$ cat src/rtl/clock_pkg.sv
// Shared encodings and limits for the board clock core and its field counters.
package clock_pkg;

  localparam int unsigned SEC_W = 6;
  localparam int unsigned HR_W  = 5;
  localparam int unsigned CUR_W = 3;

  localparam int unsigned SEC_MAX = 59;
  localparam int unsigned MIN_MAX = 59;
  localparam int unsigned HR_MAX  = 23;

  localparam logic [CUR_W-1:0] FLD_SEC     = 3'd0;
  localparam logic [CUR_W-1:0] FLD_MIN     = 3'd1;
  localparam logic [CUR_W-1:0] FLD_HR      = 3'd2;
  localparam logic [CUR_W-1:0] FLD_ALM_MIN = 3'd3;
  localparam logic [CUR_W-1:0] FLD_ALM_HR  = 3'd4;

  typedef enum logic {
    ST_RUN = 1'b0,
    ST_SET = 1'b1
  } state_t;

endpackage

$ cat src/rtl/clock_core_gen2_if.sv
// Button/tick inputs and display outputs of the clock core; alarm signals exist only with CLOCK_ALARM_EN.
interface clock_core_gen2_if;
  import clock_pkg::*;

  logic             i_ms_pulse;
  logic             i_set;
  logic             i_up;
  logic             i_down;
  logic             i_left;
  logic             i_right;
  logic             i_summertime;
  logic             i_mode_12h;
  logic [SEC_W-1:0] o_sec;
  logic [SEC_W-1:0] o_min;
  logic [HR_W-1:0]  o_hr;
  logic             o_pm;
  logic             o_set_active;
  logic [CUR_W-1:0] o_cursor;
  logic             o_sec_pulse;
`ifdef CLOCK_ALARM_EN
  logic [SEC_W-1:0] o_alm_min;
  logic [HR_W-1:0]  o_alm_hr;
  logic             o_alarm;

  modport master (
    output i_ms_pulse, i_set, i_up, i_down, i_left, i_right, i_summertime, i_mode_12h,
    input  o_sec, o_min, o_hr, o_pm, o_set_active, o_cursor, o_sec_pulse,
           o_alm_min, o_alm_hr, o_alarm
  );
  modport slave (
    input  i_ms_pulse, i_set, i_up, i_down, i_left, i_right, i_summertime, i_mode_12h,
    output o_sec, o_min, o_hr, o_pm, o_set_active, o_cursor, o_sec_pulse,
           o_alm_min, o_alm_hr, o_alarm
  );
`else
  modport master (
    output i_ms_pulse, i_set, i_up, i_down, i_left, i_right, i_summertime, i_mode_12h,
    input  o_sec, o_min, o_hr, o_pm, o_set_active, o_cursor, o_sec_pulse
  );
  modport slave (
    input  i_ms_pulse, i_set, i_up, i_down, i_left, i_right, i_summertime, i_mode_12h,
    output o_sec, o_min, o_hr, o_pm, o_set_active, o_cursor, o_sec_pulse
  );
`endif

endinterface

$ cat src/rtl/clock_field_ctr.sv
// Modulo-(MAX+1) up/down counter for one time field; carry_c flags an increment wrapping MAX->0.
module clock_field_ctr #(
  parameter int unsigned MAX     = 59,
  parameter int unsigned W       = 6,
  parameter int unsigned RST_VAL = 0
) (
  input  logic         i_clk,
  input  logic         i_rstn,
  input  logic         inc,
  input  logic         dec,
  input  logic         load,
  input  logic [W-1:0] load_val,
  output logic [W-1:0] val,
  output logic         carry_c
);

  logic at_max;
  assign at_max  = (val == W'(MAX));
  assign carry_c = inc && !dec && !load && at_max;

  // Opposing inc/dec in the same cycle cancel out.
  always_ff @(posedge i_clk or negedge i_rstn) begin
    if (!i_rstn) begin
      val <= W'(RST_VAL);
    end else if (load) begin
      val <= load_val;
    end else if (inc && !dec) begin
      val <= at_max ? '0 : val + W'(1);
    end else if (dec && !inc) begin
      val <= (val == '0) ? W'(MAX) : val - W'(1);
    end
  end

endmodule

$ cat src/rtl/clock_core_gen2.sv
// Board clock core: ms-tick prescaler, sec/min/hr chain, SET-mode field editing, 12/24 h display.
// Optional alarm registers and alarm flag are built when CLOCK_ALARM_EN is defined.
module clock_core_gen2
  import clock_pkg::*;
#(
  parameter  int unsigned TICKS_PER_SEC = 1000,
  localparam int unsigned TICK_W        = $clog2(TICKS_PER_SEC)
) (
  input logic              i_clk,
  input logic              i_rstn,
  clock_core_gen2_if.slave bus
);

`ifdef CLOCK_ALARM_EN
  localparam logic [CUR_W-1:0] FLD_LAST = FLD_ALM_HR;
`else
  localparam logic [CUR_W-1:0] FLD_LAST = FLD_HR;
`endif

  localparam int unsigned NEV = 5;

  logic [NEV-1:0] raw, in_q, in_d, ev;
  logic           set_q;
  logic           ms_ev, up_ev, dn_ev, left_ev, right_ev;

  state_t           state;
  logic [CUR_W-1:0] cursor;
  logic [TICK_W-1:0] presc;
  logic             sec_pulse, set_active;
  logic             run_en, edit_en, sec_tick, inc_sel, dec_sel;

  logic [SEC_W-1:0] sec, min;
  logic [HR_W-1:0]  hr;
  logic             sec_carry_c, min_carry_c, hr_carry_unused;

  assign raw = {bus.i_right, bus.i_left, bus.i_down, bus.i_up, bus.i_ms_pulse};

  // One register stage per input, plus history for rising-edge detection.
  always_ff @(posedge i_clk or negedge i_rstn) begin
    if (!i_rstn) begin
      in_q  <= '0;
      in_d  <= '0;
      set_q <= 1'b0;
    end else begin
      in_q  <= raw;
      in_d  <= in_q;
      set_q <= bus.i_set;
    end
  end

  assign ev       = in_q & ~in_d;
  assign ms_ev    = ev[0];
  assign up_ev    = ev[1];
  assign dn_ev    = ev[2];
  assign left_ev  = ev[3];
  assign right_ev = ev[4];

  // Transition cycles (set_q disagreeing with state) neither count nor edit.
  assign run_en   = (state == ST_RUN) && !set_q;
  assign edit_en  = (state == ST_SET) && set_q;
  assign sec_tick = run_en && ms_ev && (presc == TICK_W'(TICKS_PER_SEC - 1));
  assign inc_sel  = edit_en && up_ev && !dn_ev;
  assign dec_sel  = edit_en && dn_ev && !up_ev;

  always_ff @(posedge i_clk or negedge i_rstn) begin
    if (!i_rstn) begin
      state      <= ST_RUN;
      cursor     <= FLD_MIN;
      presc      <= '0;
      sec_pulse  <= 1'b0;
      set_active <= 1'b0;
    end else begin
      sec_pulse <= sec_tick;
      case (state)
        ST_RUN: begin
          if (set_q) begin
            state      <= ST_SET;
            set_active <= 1'b1;
            presc      <= '0;
            cursor     <= FLD_MIN;
          end else if (ms_ev) begin
            presc <= sec_tick ? '0 : presc + TICK_W'(1);
          end
        end
        ST_SET: begin
          if (!set_q) begin
            state      <= ST_RUN;
            set_active <= 1'b0;
            presc      <= '0;
          end else if (left_ev && !right_ev) begin
            cursor <= (cursor == FLD_LAST) ? FLD_SEC : cursor + CUR_W'(1);
          end else if (right_ev && !left_ev) begin
            cursor <= (cursor == FLD_SEC) ? FLD_LAST : cursor - CUR_W'(1);
          end
        end
        default: state <= ST_RUN;
      endcase
    end
  end

  clock_field_ctr #(.MAX(SEC_MAX), .W(SEC_W), .RST_VAL(0)) u_sec (
    .i_clk   (i_clk),
    .i_rstn  (i_rstn),
    .inc     (sec_tick || (inc_sel && cursor == FLD_SEC)),
    .dec     (dec_sel && cursor == FLD_SEC),
    .load    (1'b0),
    .load_val('0),
    .val     (sec),
    .carry_c (sec_carry_c)
  );

  clock_field_ctr #(.MAX(MIN_MAX), .W(SEC_W), .RST_VAL(0)) u_min (
    .i_clk   (i_clk),
    .i_rstn  (i_rstn),
    .inc     ((run_en && sec_carry_c) || (inc_sel && cursor == FLD_MIN)),
    .dec     (dec_sel && cursor == FLD_MIN),
    .load    (1'b0),
    .load_val('0),
    .val     (min),
    .carry_c (min_carry_c)
  );

  clock_field_ctr #(.MAX(HR_MAX), .W(HR_W), .RST_VAL(0)) u_hr (
    .i_clk   (i_clk),
    .i_rstn  (i_rstn),
    .inc     ((run_en && min_carry_c) || (inc_sel && cursor == FLD_HR)),
    .dec     (dec_sel && cursor == FLD_HR),
    .load    (1'b0),
    .load_val('0),
    .val     (hr),
    .carry_c (hr_carry_unused)
  );

  // Displayed hour applies the summertime offset, then optional 12 h folding.
  logic [HR_W-1:0] dh_sum, dh, hr12;
  assign dh_sum = hr + HR_W'(bus.i_summertime);
  assign dh     = (dh_sum > HR_W'(HR_MAX)) ? dh_sum - HR_W'(HR_MAX + 1) : dh_sum;
  assign hr12   = (dh == '0) ? HR_W'(12) : (dh > HR_W'(12)) ? dh - HR_W'(12) : dh;

  assign bus.o_sec        = sec;
  assign bus.o_min        = min;
  assign bus.o_hr         = bus.i_mode_12h ? hr12 : dh;
  assign bus.o_pm         = bus.i_mode_12h && (dh >= HR_W'(12));
  assign bus.o_set_active = set_active;
  assign bus.o_cursor     = cursor;
  assign bus.o_sec_pulse  = sec_pulse;

`ifdef CLOCK_ALARM_EN
  logic [SEC_W-1:0] alm_min, alarm_secs;
  logic [HR_W-1:0]  alm_hr;
  logic             alarm, alm_min_carry_unused, alm_hr_carry_unused;

  clock_field_ctr #(.MAX(MIN_MAX), .W(SEC_W), .RST_VAL(0)) u_alm_min (
    .i_clk   (i_clk),
    .i_rstn  (i_rstn),
    .inc     (inc_sel && cursor == FLD_ALM_MIN),
    .dec     (dec_sel && cursor == FLD_ALM_MIN),
    .load    (1'b0),
    .load_val('0),
    .val     (alm_min),
    .carry_c (alm_min_carry_unused)
  );

  clock_field_ctr #(.MAX(HR_MAX), .W(HR_W), .RST_VAL(7)) u_alm_hr (
    .i_clk   (i_clk),
    .i_rstn  (i_rstn),
    .inc     (inc_sel && cursor == FLD_ALM_HR),
    .dec     (dec_sel && cursor == FLD_ALM_HR),
    .load    (1'b0),
    .load_val('0),
    .val     (alm_hr),
    .carry_c (alm_hr_carry_unused)
  );

  // Match is checked the cycle after seconds advance, when the new time is visible.
  always_ff @(posedge i_clk or negedge i_rstn) begin
    if (!i_rstn) begin
      alarm      <= 1'b0;
      alarm_secs <= '0;
    end else if ((|ev[4:1]) || (state == ST_RUN && set_q)) begin
      alarm <= 1'b0;
    end else if (sec_pulse && run_en && sec == '0 && min == alm_min && dh == alm_hr) begin
      alarm      <= 1'b1;
      alarm_secs <= '0;
    end else if (alarm && sec_tick) begin
      if (alarm_secs == SEC_W'(SEC_MAX)) alarm <= 1'b0;
      else                               alarm_secs <= alarm_secs + SEC_W'(1);
    end
  end

  assign bus.o_alm_min = alm_min;
  assign bus.o_alm_hr  = alm_hr;
  assign bus.o_alarm   = alarm;
`endif

endmodule

$ cat src/flat_wrapper.sv
// flat-port wrapper written by rule: the top's interface ports become plain ports
module clock_core_gen2_flat import clock_pkg::*;
#(
  parameter  int unsigned TICKS_PER_SEC = 1000,
  localparam int unsigned TICK_W        = $clog2(TICKS_PER_SEC)
)
  (i_clk, i_rstn, bus_i_ms_pulse, bus_i_set, bus_i_up, bus_i_down, bus_i_left, bus_i_right, bus_i_summertime, bus_i_mode_12h, bus_o_sec, bus_o_min, bus_o_hr, bus_o_pm, bus_o_set_active, bus_o_cursor, bus_o_sec_pulse);
  clock_core_gen2_if bus_i ();
  input logic i_clk;
  input logic i_rstn;
  input wire logic [$bits(bus_i.i_ms_pulse)-1:0] bus_i_ms_pulse;
  input wire logic [$bits(bus_i.i_set)-1:0] bus_i_set;
  input wire logic [$bits(bus_i.i_up)-1:0] bus_i_up;
  input wire logic [$bits(bus_i.i_down)-1:0] bus_i_down;
  input wire logic [$bits(bus_i.i_left)-1:0] bus_i_left;
  input wire logic [$bits(bus_i.i_right)-1:0] bus_i_right;
  input wire logic [$bits(bus_i.i_summertime)-1:0] bus_i_summertime;
  input wire logic [$bits(bus_i.i_mode_12h)-1:0] bus_i_mode_12h;
  output wire logic [$bits(bus_i.o_sec)-1:0] bus_o_sec;
  output wire logic [$bits(bus_i.o_min)-1:0] bus_o_min;
  output wire logic [$bits(bus_i.o_hr)-1:0] bus_o_hr;
  output wire logic [$bits(bus_i.o_pm)-1:0] bus_o_pm;
  output wire logic [$bits(bus_i.o_set_active)-1:0] bus_o_set_active;
  output wire logic [$bits(bus_i.o_cursor)-1:0] bus_o_cursor;
  output wire logic [$bits(bus_i.o_sec_pulse)-1:0] bus_o_sec_pulse;
  assign bus_i.i_ms_pulse = bus_i_ms_pulse;
  assign bus_i.i_set = bus_i_set;
  assign bus_i.i_up = bus_i_up;
  assign bus_i.i_down = bus_i_down;
  assign bus_i.i_left = bus_i_left;
  assign bus_i.i_right = bus_i_right;
  assign bus_i.i_summertime = bus_i_summertime;
  assign bus_i.i_mode_12h = bus_i_mode_12h;
  assign bus_o_sec = bus_i.o_sec;
  assign bus_o_min = bus_i.o_min;
  assign bus_o_hr = bus_i.o_hr;
  assign bus_o_pm = bus_i.o_pm;
  assign bus_o_set_active = bus_i.o_set_active;
  assign bus_o_cursor = bus_i.o_cursor;
  assign bus_o_sec_pulse = bus_i.o_sec_pulse;
  clock_core_gen2 #(.TICKS_PER_SEC(TICKS_PER_SEC)) u_core (.i_clk(i_clk), .i_rstn(i_rstn), .bus(bus_i));
endmodule
$ cat config.mk
export PLATFORM = asap7
export DESIGN_NAME = clock_core_gen2_flat
export DESIGN_NICKNAME = d
export VERILOG_FILES = /design/src/rtl/clock_pkg.sv /design/src/rtl/clock_core_gen2_if.sv /design/src/rtl/clock_field_ctr.sv /design/src/rtl/clock_core_gen2.sv /design/src/flat_wrapper.sv
export SDC_FILE = /design/constraint.sdc
export NUM_CORES = 1
export LEC_CHECK = 0
export BUFFER_PORTS_ARGS = -buffer_cell BUFx2_ASAP7_75t_R
export CAP_MARGIN = 15
export CORE_MARGIN = 2
export CORE_UTILIZATION = 54
export CORNER = TC
export CTS_BUF_LIST = BUFx4_ASAP7_75t_R BUFx8_ASAP7_75t_R BUFx16f_ASAP7_75t_R
export DETAILED_ROUTE_END_ITERATION = 16
export GPL_TIMING_DRIVEN = 0
export PLACE_DENSITY_LB_ADDON = 0.2
export SETUP_SLACK_MARGIN = 10.0
export SLEW_MARGIN = 0
export SYNTH_ARGS = -nofsm -noshare
export SYNTH_HDL_FRONTEND = slang
export SYNTH_SLANG_ARGS = --single-unit
export TNS_END_PERCENT = 5
$ cat constraint.sdc
# times in ps, capacitances in fF
create_clock -name i_clk -period 340 [get_ports i_clk]
set_input_delay 68 -clock i_clk [delete_from_list [all_inputs] [get_ports i_clk]]
set_output_delay 68 -clock i_clk [all_outputs]
set_load 10 [all_outputs]
# [Word level (Yosys, flattened, before mapping)]
# Index checks and enable logic that the tools add are counted.
[op_classes] reduce_logical=52 muxes=32 eq_ne=11 magnitude_cmp=3 add_sub_neg=12 bitwise_logic=3
[ops] operator="two-way mux 6 bit" count=8
[ops] operator="two-way mux 10 bit" count=4
[ops] operator="two-way mux 5 bit" count=8
[ops] operator="logical AND 1 bit" count=27
[ops] operator="one-hot mux 10 bit (2 select lines)" count=1
[ops] operator="two-way mux 3 bit" count=6
[ops] operator="adder 6 x 1 -> 6 bit, second input constant" count=2
[ops] operator="equality test 6 bit, second input constant" count=2
[ops] operator="zero test 6 bit" count=2
[ops] operator="subtractor 6 x 1 -> 6 bit, second input constant" count=2
[ops] operator="zero test 1 bit" count=11
[ops] operator="adder 10 x 1 -> 10 bit, second input constant" count=1
[ops] operator="equality test 10 bit, second input constant" count=1
[ops] operator="zero test 5 bit" count=2
[ops] operator="one-hot mux 3 bit (2 select lines)" count=1
[ops] operator="nonzero test 2 bit" count=3
[ops] operator="adder 5 x 1 -> 5 bit" count=1
[ops] operator="adder 5 x 1 -> 5 bit, second input constant" count=1
[ops] operator="bitwise AND 5 bit" count=1
[ops] operator="equality test 5 bit, second input constant" count=1
[ops] operator="greater-or-equal comparator 5 x 4 -> 1 bit, second input constant" count=1
[ops] operator="greater-than comparator 5 x 4 -> 1 bit, second input constant" count=1
[ops] operator="greater-than comparator 5 bit, second input constant" count=1
[ops] operator="inverter 5 bit" count=1
[ops] operator="other kinds (18)" count=24
[word_totals] ff_bits=44 inputBits=10 wordCells=124 output_inout_bits=23

# [Longest topological paths before layout]
[depth] word_depth=18 mapped_depth=9 mapped_depth_nobuf=8

# [Hierarchy]
# From an unflattened synthesis, not the netlist that was laid out.
[unflattened] hier_cells=368 hier_area_um2=48.406
[modules_own_cells] mod="clock_core_gen2" cells_per_inst=168 area_per_inst_um2=23.284 n_inst=1
[modules_own_cells] mod="clock_field_ctr at u_core.u_min ..." cells_per_inst=72 area_per_inst_um2=9.127 n_inst=2
[modules_own_cells] mod="clock_field_ctr at u_core.u_hr" cells_per_inst=56 area_per_inst_um2=6.867 n_inst=1

# [Worst setup path before layout]
# Ideal clock, no wire load.
[synth_timing] path_type="reg2out" startpoint="reg u_core.u_hr.val[0]" endpoint="out bus_o_hr[3]" path_stages_with_launch=9 t_arrival_ps=306.0 required_time_ps=272.0 setup_slack_ps=-34.0 path_cell_list="DFFASRHQNx1 > BUFx2 > INVx1 > AND2x2 > XNOR2x2 > INVx1 > AND3x1 > AO32x1 > AO21x1"
[synth_between] elab_chain_cells=7
[synth_rtl] item="from (decl)" line_no="clock_field_ctr.sv:13" rtl="output logic [W-1:0] val,"
[synth_rtl] item="from (signal assigned)" line_no="clock_field_ctr.sv:24" rtl="val <= W'(RST_VAL);"
[synth_rtl] item="from (signal assigned)" line_no="clock_field_ctr.sv:26" rtl="val <= load_val;"
[synth_rtl] item="from (signal assigned)" line_no="clock_field_ctr.sv:28" rtl="val <= at_max ? '0 : val + W'(1);"
[synth_rtl] item="adder 5 x 1 -> 5 bit *" line_no="clock_core_gen2.sv:136" rtl="assign dh_sum = hr + HR_W'(bus.i_summertime);"
[synth_rtl] item="subtractor 5 bit / greater-than comparator 5 bit (equally long branches)" line_no="clock_core_gen2.sv:137" rtl="assign dh = (dh_sum > HR_W'(HR_MAX)) ? dh_sum - HR_W'(HR_MAX + 1) : dh_sum;"
[synth_rtl] item="two-way mux 5 bit *" line_no="clock_core_gen2.sv:137"
[synth_rtl] item="subtractor 5 x 4 -> 5 bit / greater-than comparator 5 x 4 -> 1 bit (equally long branches)" line_no="clock_core_gen2.sv:138" rtl="assign hr12 = (dh == '0) ? HR_W'(12) : (dh > HR_W'(12)) ? dh - HR_W'(12) : dh;"
[synth_rtl] item="two-way mux 5 bit (2 in series)" line_no="clock_core_gen2.sv:138"
[synth_rtl] item="two-way mux 5 bit *" line_no="clock_core_gen2.sv:142" rtl="assign bus.o_hr = bus.i_mode_12h ? hr12 : dh;"
[synth_rtl] item="to (decl)" line_no="flat_wrapper.sv:21" rtl="output wire logic [$bits(bus_i.o_hr)-1:0] bus_o_hr;"
# Mark *: on every way between the ends. The rest lies on a longest branch, timed or not.

# [Worst setup path in the final report]
[layout_timing] startpoint="reg u_core.u_hr.val[1]" endpoint="out bus_o_hr[3]"
# Same word-level chain as after synthesis.

==> impl_metrics.csv <==
group,metric,value,unit
outcome,outcome,"finished with violations",
outcome,violations,"negative setup slack",
finish,drive_gt1_frac,0.356,
setup_path,crit_top_cell,"BUFx6f",
finish,area_growth_syn_to_layout,20.4,%
global_route,grt_max_degree,45,
die,die_h,12.7,um
power,power.leakage,38.8,nW
setup_path,cp-start-kind,"flip-flop",
global_route,track_usage,0.0540,
synthesis,yosys_warnings,1,
timing,setup_viol,12,
synthesis,yosysUniqueCellTypes,39,
timing,slew_violations,0,
global_route,grt_overflow_total,0,
setup_path,path_cells,"BUFx6f, NOR3x2, NAND2x2, AND3x4, AOI21x1, AND3x2, AO32x1, AO21x2, BUFx6f",
setup_path,critical-path-top-delay-family,"simple AND/OR/NAND/NOR gates",
setup_path,cp_num_buf_inv,2,
timing,fin_setup_tns,-215,ps
finish,final_cell_mix,"INVx1, DFFASRHQNx1, TIEHIx1",
clock_tree,insertion_delay,58,ps
synthesis,synthArstFlopShare,1.00,
detailed_routing,num_vias,2903,
timing,period_needed,398,ps
timing,fmax,2510,MHz
setup_path,worstSetupPathType,"reg2out",
timing,rsz0062_at_grt,"true",
clock_tree,cts_made_buffers,5,
placement,detailed_place_hpwl,549,um
detailed_routing,drtIter0Drc,109,
clock_tree,ctsHtreeMaxLevel,2,
die,initial_utilization,0.564,
placement,place_congestion,0.557,
synthesis,syn_inst,298,
setup_path,critPathMaxFanout,6,
power,vdd_drop_max,2.71,mV
global_route,grt_pass1_wl,1.19,mm
finish,nets,397,
detailed_routing,post_drt_wl_per_cell,1.58,um
clock_tree,cts-root-buf,"BUFx4",
setup_path,required,272,ps
timing,clock_skew,5.27,ps
placement,placed_area,46.8,sq um
die,io_pins,33,
synthesis,syn_avg_cell_area,0.136,sq um
setup_path,slowest_stage,"DFFASRHQNx1",
clock_tree,clk_pin_slew,27,ps
global_route,first_global_vias,2628,
clock_tree,cts_hold_buf,0,
detailed_routing,drt_pass1_iterations,4,
finish,stdcell_area,48.8,sq um
placement,portBuffers,31,
timing,worst_slack,-58.4,ps
hold_path,holdCritPathClass,"in2reg",
detailed_routing,finalWirelength,710,um
clock_tree,tritoncts,"done",
timing,hold_viol,0,
synthesis,ys_ff_latch,44,
die,die_w,12.7,um
synthesis,ys_seq_area_frac,0.412,
die,dieArea,160,sq um
detailed_routing,drc,0,
finish,antennaDiodeCount,0,
synthesis,synth_area,40.5,sq um
timing,period_share,1.17,
clock_tree,clkSinkCount,44,
detailed_routing,vias_per_cell,6.45,
clock_tree,cts_buffer_depth,2,
setup_path,worstSetupEndpointType,"output pin",
die,coreArea,71.9,sq um
synthesis,synth_ff_type,"DFFASRHQNx1",
setup_path,max_stage_delay,63,ps
timing,slew_headroom,0.430,
die,core.rowCount,31,
run,max-cap-violations,0,
setup_path,cp.arrival,330,ps
timing,worst_pin_slew,182,ps
detailed_routing,ant_nets,0,
power,power_per_cell_area,11800,mW/mm^2
[worst paths after layout]
check,from,end,slack (ps),cells past startpoint
worst max-delay path,u_core.u_hr.val[1]$_DFFE_PN0P_,bus_o_hr[3],-58,9
max in group asynchronous,i_rstn,u_core.bus.o_cursor[0]$_DFFE_PN1P_,215,1
worst min-delay path,bus_i_left,u_core.in_q[3]$_DFF_PN0_,7,1
worst min register to register,u_core.in_q[4]$_DFF_PN0_,u_core.in_d[4]$_DFF_PN0_,48,1
worst max register to register,u_core.presc[0]$_DFFE_PN0P_,u_core.u_min.val[2]$_DFFE_PN0P_,-20,8
min in group asynchronous,i_rstn,u_core.presc[4]$_DFFE_PN0P_,42,1
[power by group]
group	internal, W	switching (W)	leakage (nW)
clock network	0.0000338	0.0000479	0.844
logic	0.000119	0.000189	30.8
registers	0.000154	0.0000316	7.12
total	0.000307	0.000268	38.8
[flip-flops by register name, indices dropped and copies added, names as in the netlist]
signal	flops
u_core.bus.o_cursor	3
u_core.bus.o_sec_pulse	1
u_core.bus.o_set_active	1
u_core.in_d	5
u_core.in_q	5
u_core.presc	10
u_core.set_q	1
u_core.state	1
u_core.u_hr.val	5
u_core.u_min.val	6
u_core.u_sec.val	6
[synthesized netlist by cell type (all sizes together) (9+ instances only)]
cell,number,area [sq um]
INV,46,2.07
DFFASRHQN,44,16.7
AO21,30,2.64
AND3,19,1.66
OR3,18,1.59
XNOR2,16,2.58
AND2,15,1.31
NAND2,13,1.14
BUF,12,0.962
OA21,12,1.22
OA211,9,1.05
[per-layer routing]
| metal | vias to the layer above | wire (um) | GRT usage |
|---|---|---|---|
| M3 | 161 | 356 | 0.109 |
| M1 | 1155 | - | - |
| M6 | 0 | 0 | 0 |
| M4 | 20 | 69 | 0.0207 |
| M2 | 1567 | 269 | 0.121 |
| M7 | - | 0 | 0 |
| M5 | 0 | 14 | 0.0110 |
[layout make-up]
type / instances / area, sq um
buffer: 12 / 1.18
clock buffer: 6 / 0.612
clock inverter: 2 / 0.131
fill: 405 / 23.1
inverter: 46 / 2.11
multi-input combinational: 195 / 21.1
sequential: 44 / 16.7
tap: 62 / 1.81
tie: 44 / 1.92
timing repair buffer: 39 / 3.25
[cells by family (layout without fill, tap and decap cells)]
family / count (synthesis) / in the layout / share of synthesized area
flops: 44 / 44 / 0.412
xor+xnor: 17 / 17 / 0.0677
fa+ha+maj: 1 / 1 / 0.00324
compound gates: 78 / 78 / 0.213
other cells: 1 / 44 / 0.00108
buf+inv: 58 / 105 / 0.0749
simple gates: 99 / 99 / 0.228
[metrics by stage]
| stage | setup slack [ps] | std cells | utilization | hold slack, ps | total power, W |
|---|---|---|---|---|---|
| 2_1_floorplan | 2.95 | 341 | - | 41.3 | 0.000439 |
| 3_3_place_gp | -25.3 | 434 | 0.652 | 52.9 | 0.000487 |
| 3_5_place_dp | -27.4 | 434 | 0.652 | 53.5 | 0.000489 |
| 4_1_cts | -59.7 | 448 | 0.675 | 6.98 | 0.000578 |
| 5_1_grt | -67.5 | 450 | 0.679 | 4.08 | 0.000596 |
| 6_report | -58.4 | 450 | 0.679 | 7.15 | 0.000576 |
[repair_timing]
action                     4_1_cts  5_1_grt
pin swaps                       17        8
cloned                           0        0
gates resized for setup         15        3
setup endpoints to repair       17       19
setup buffers                    6        2
No activity file was read; power rests on OpenSTA's default activity.
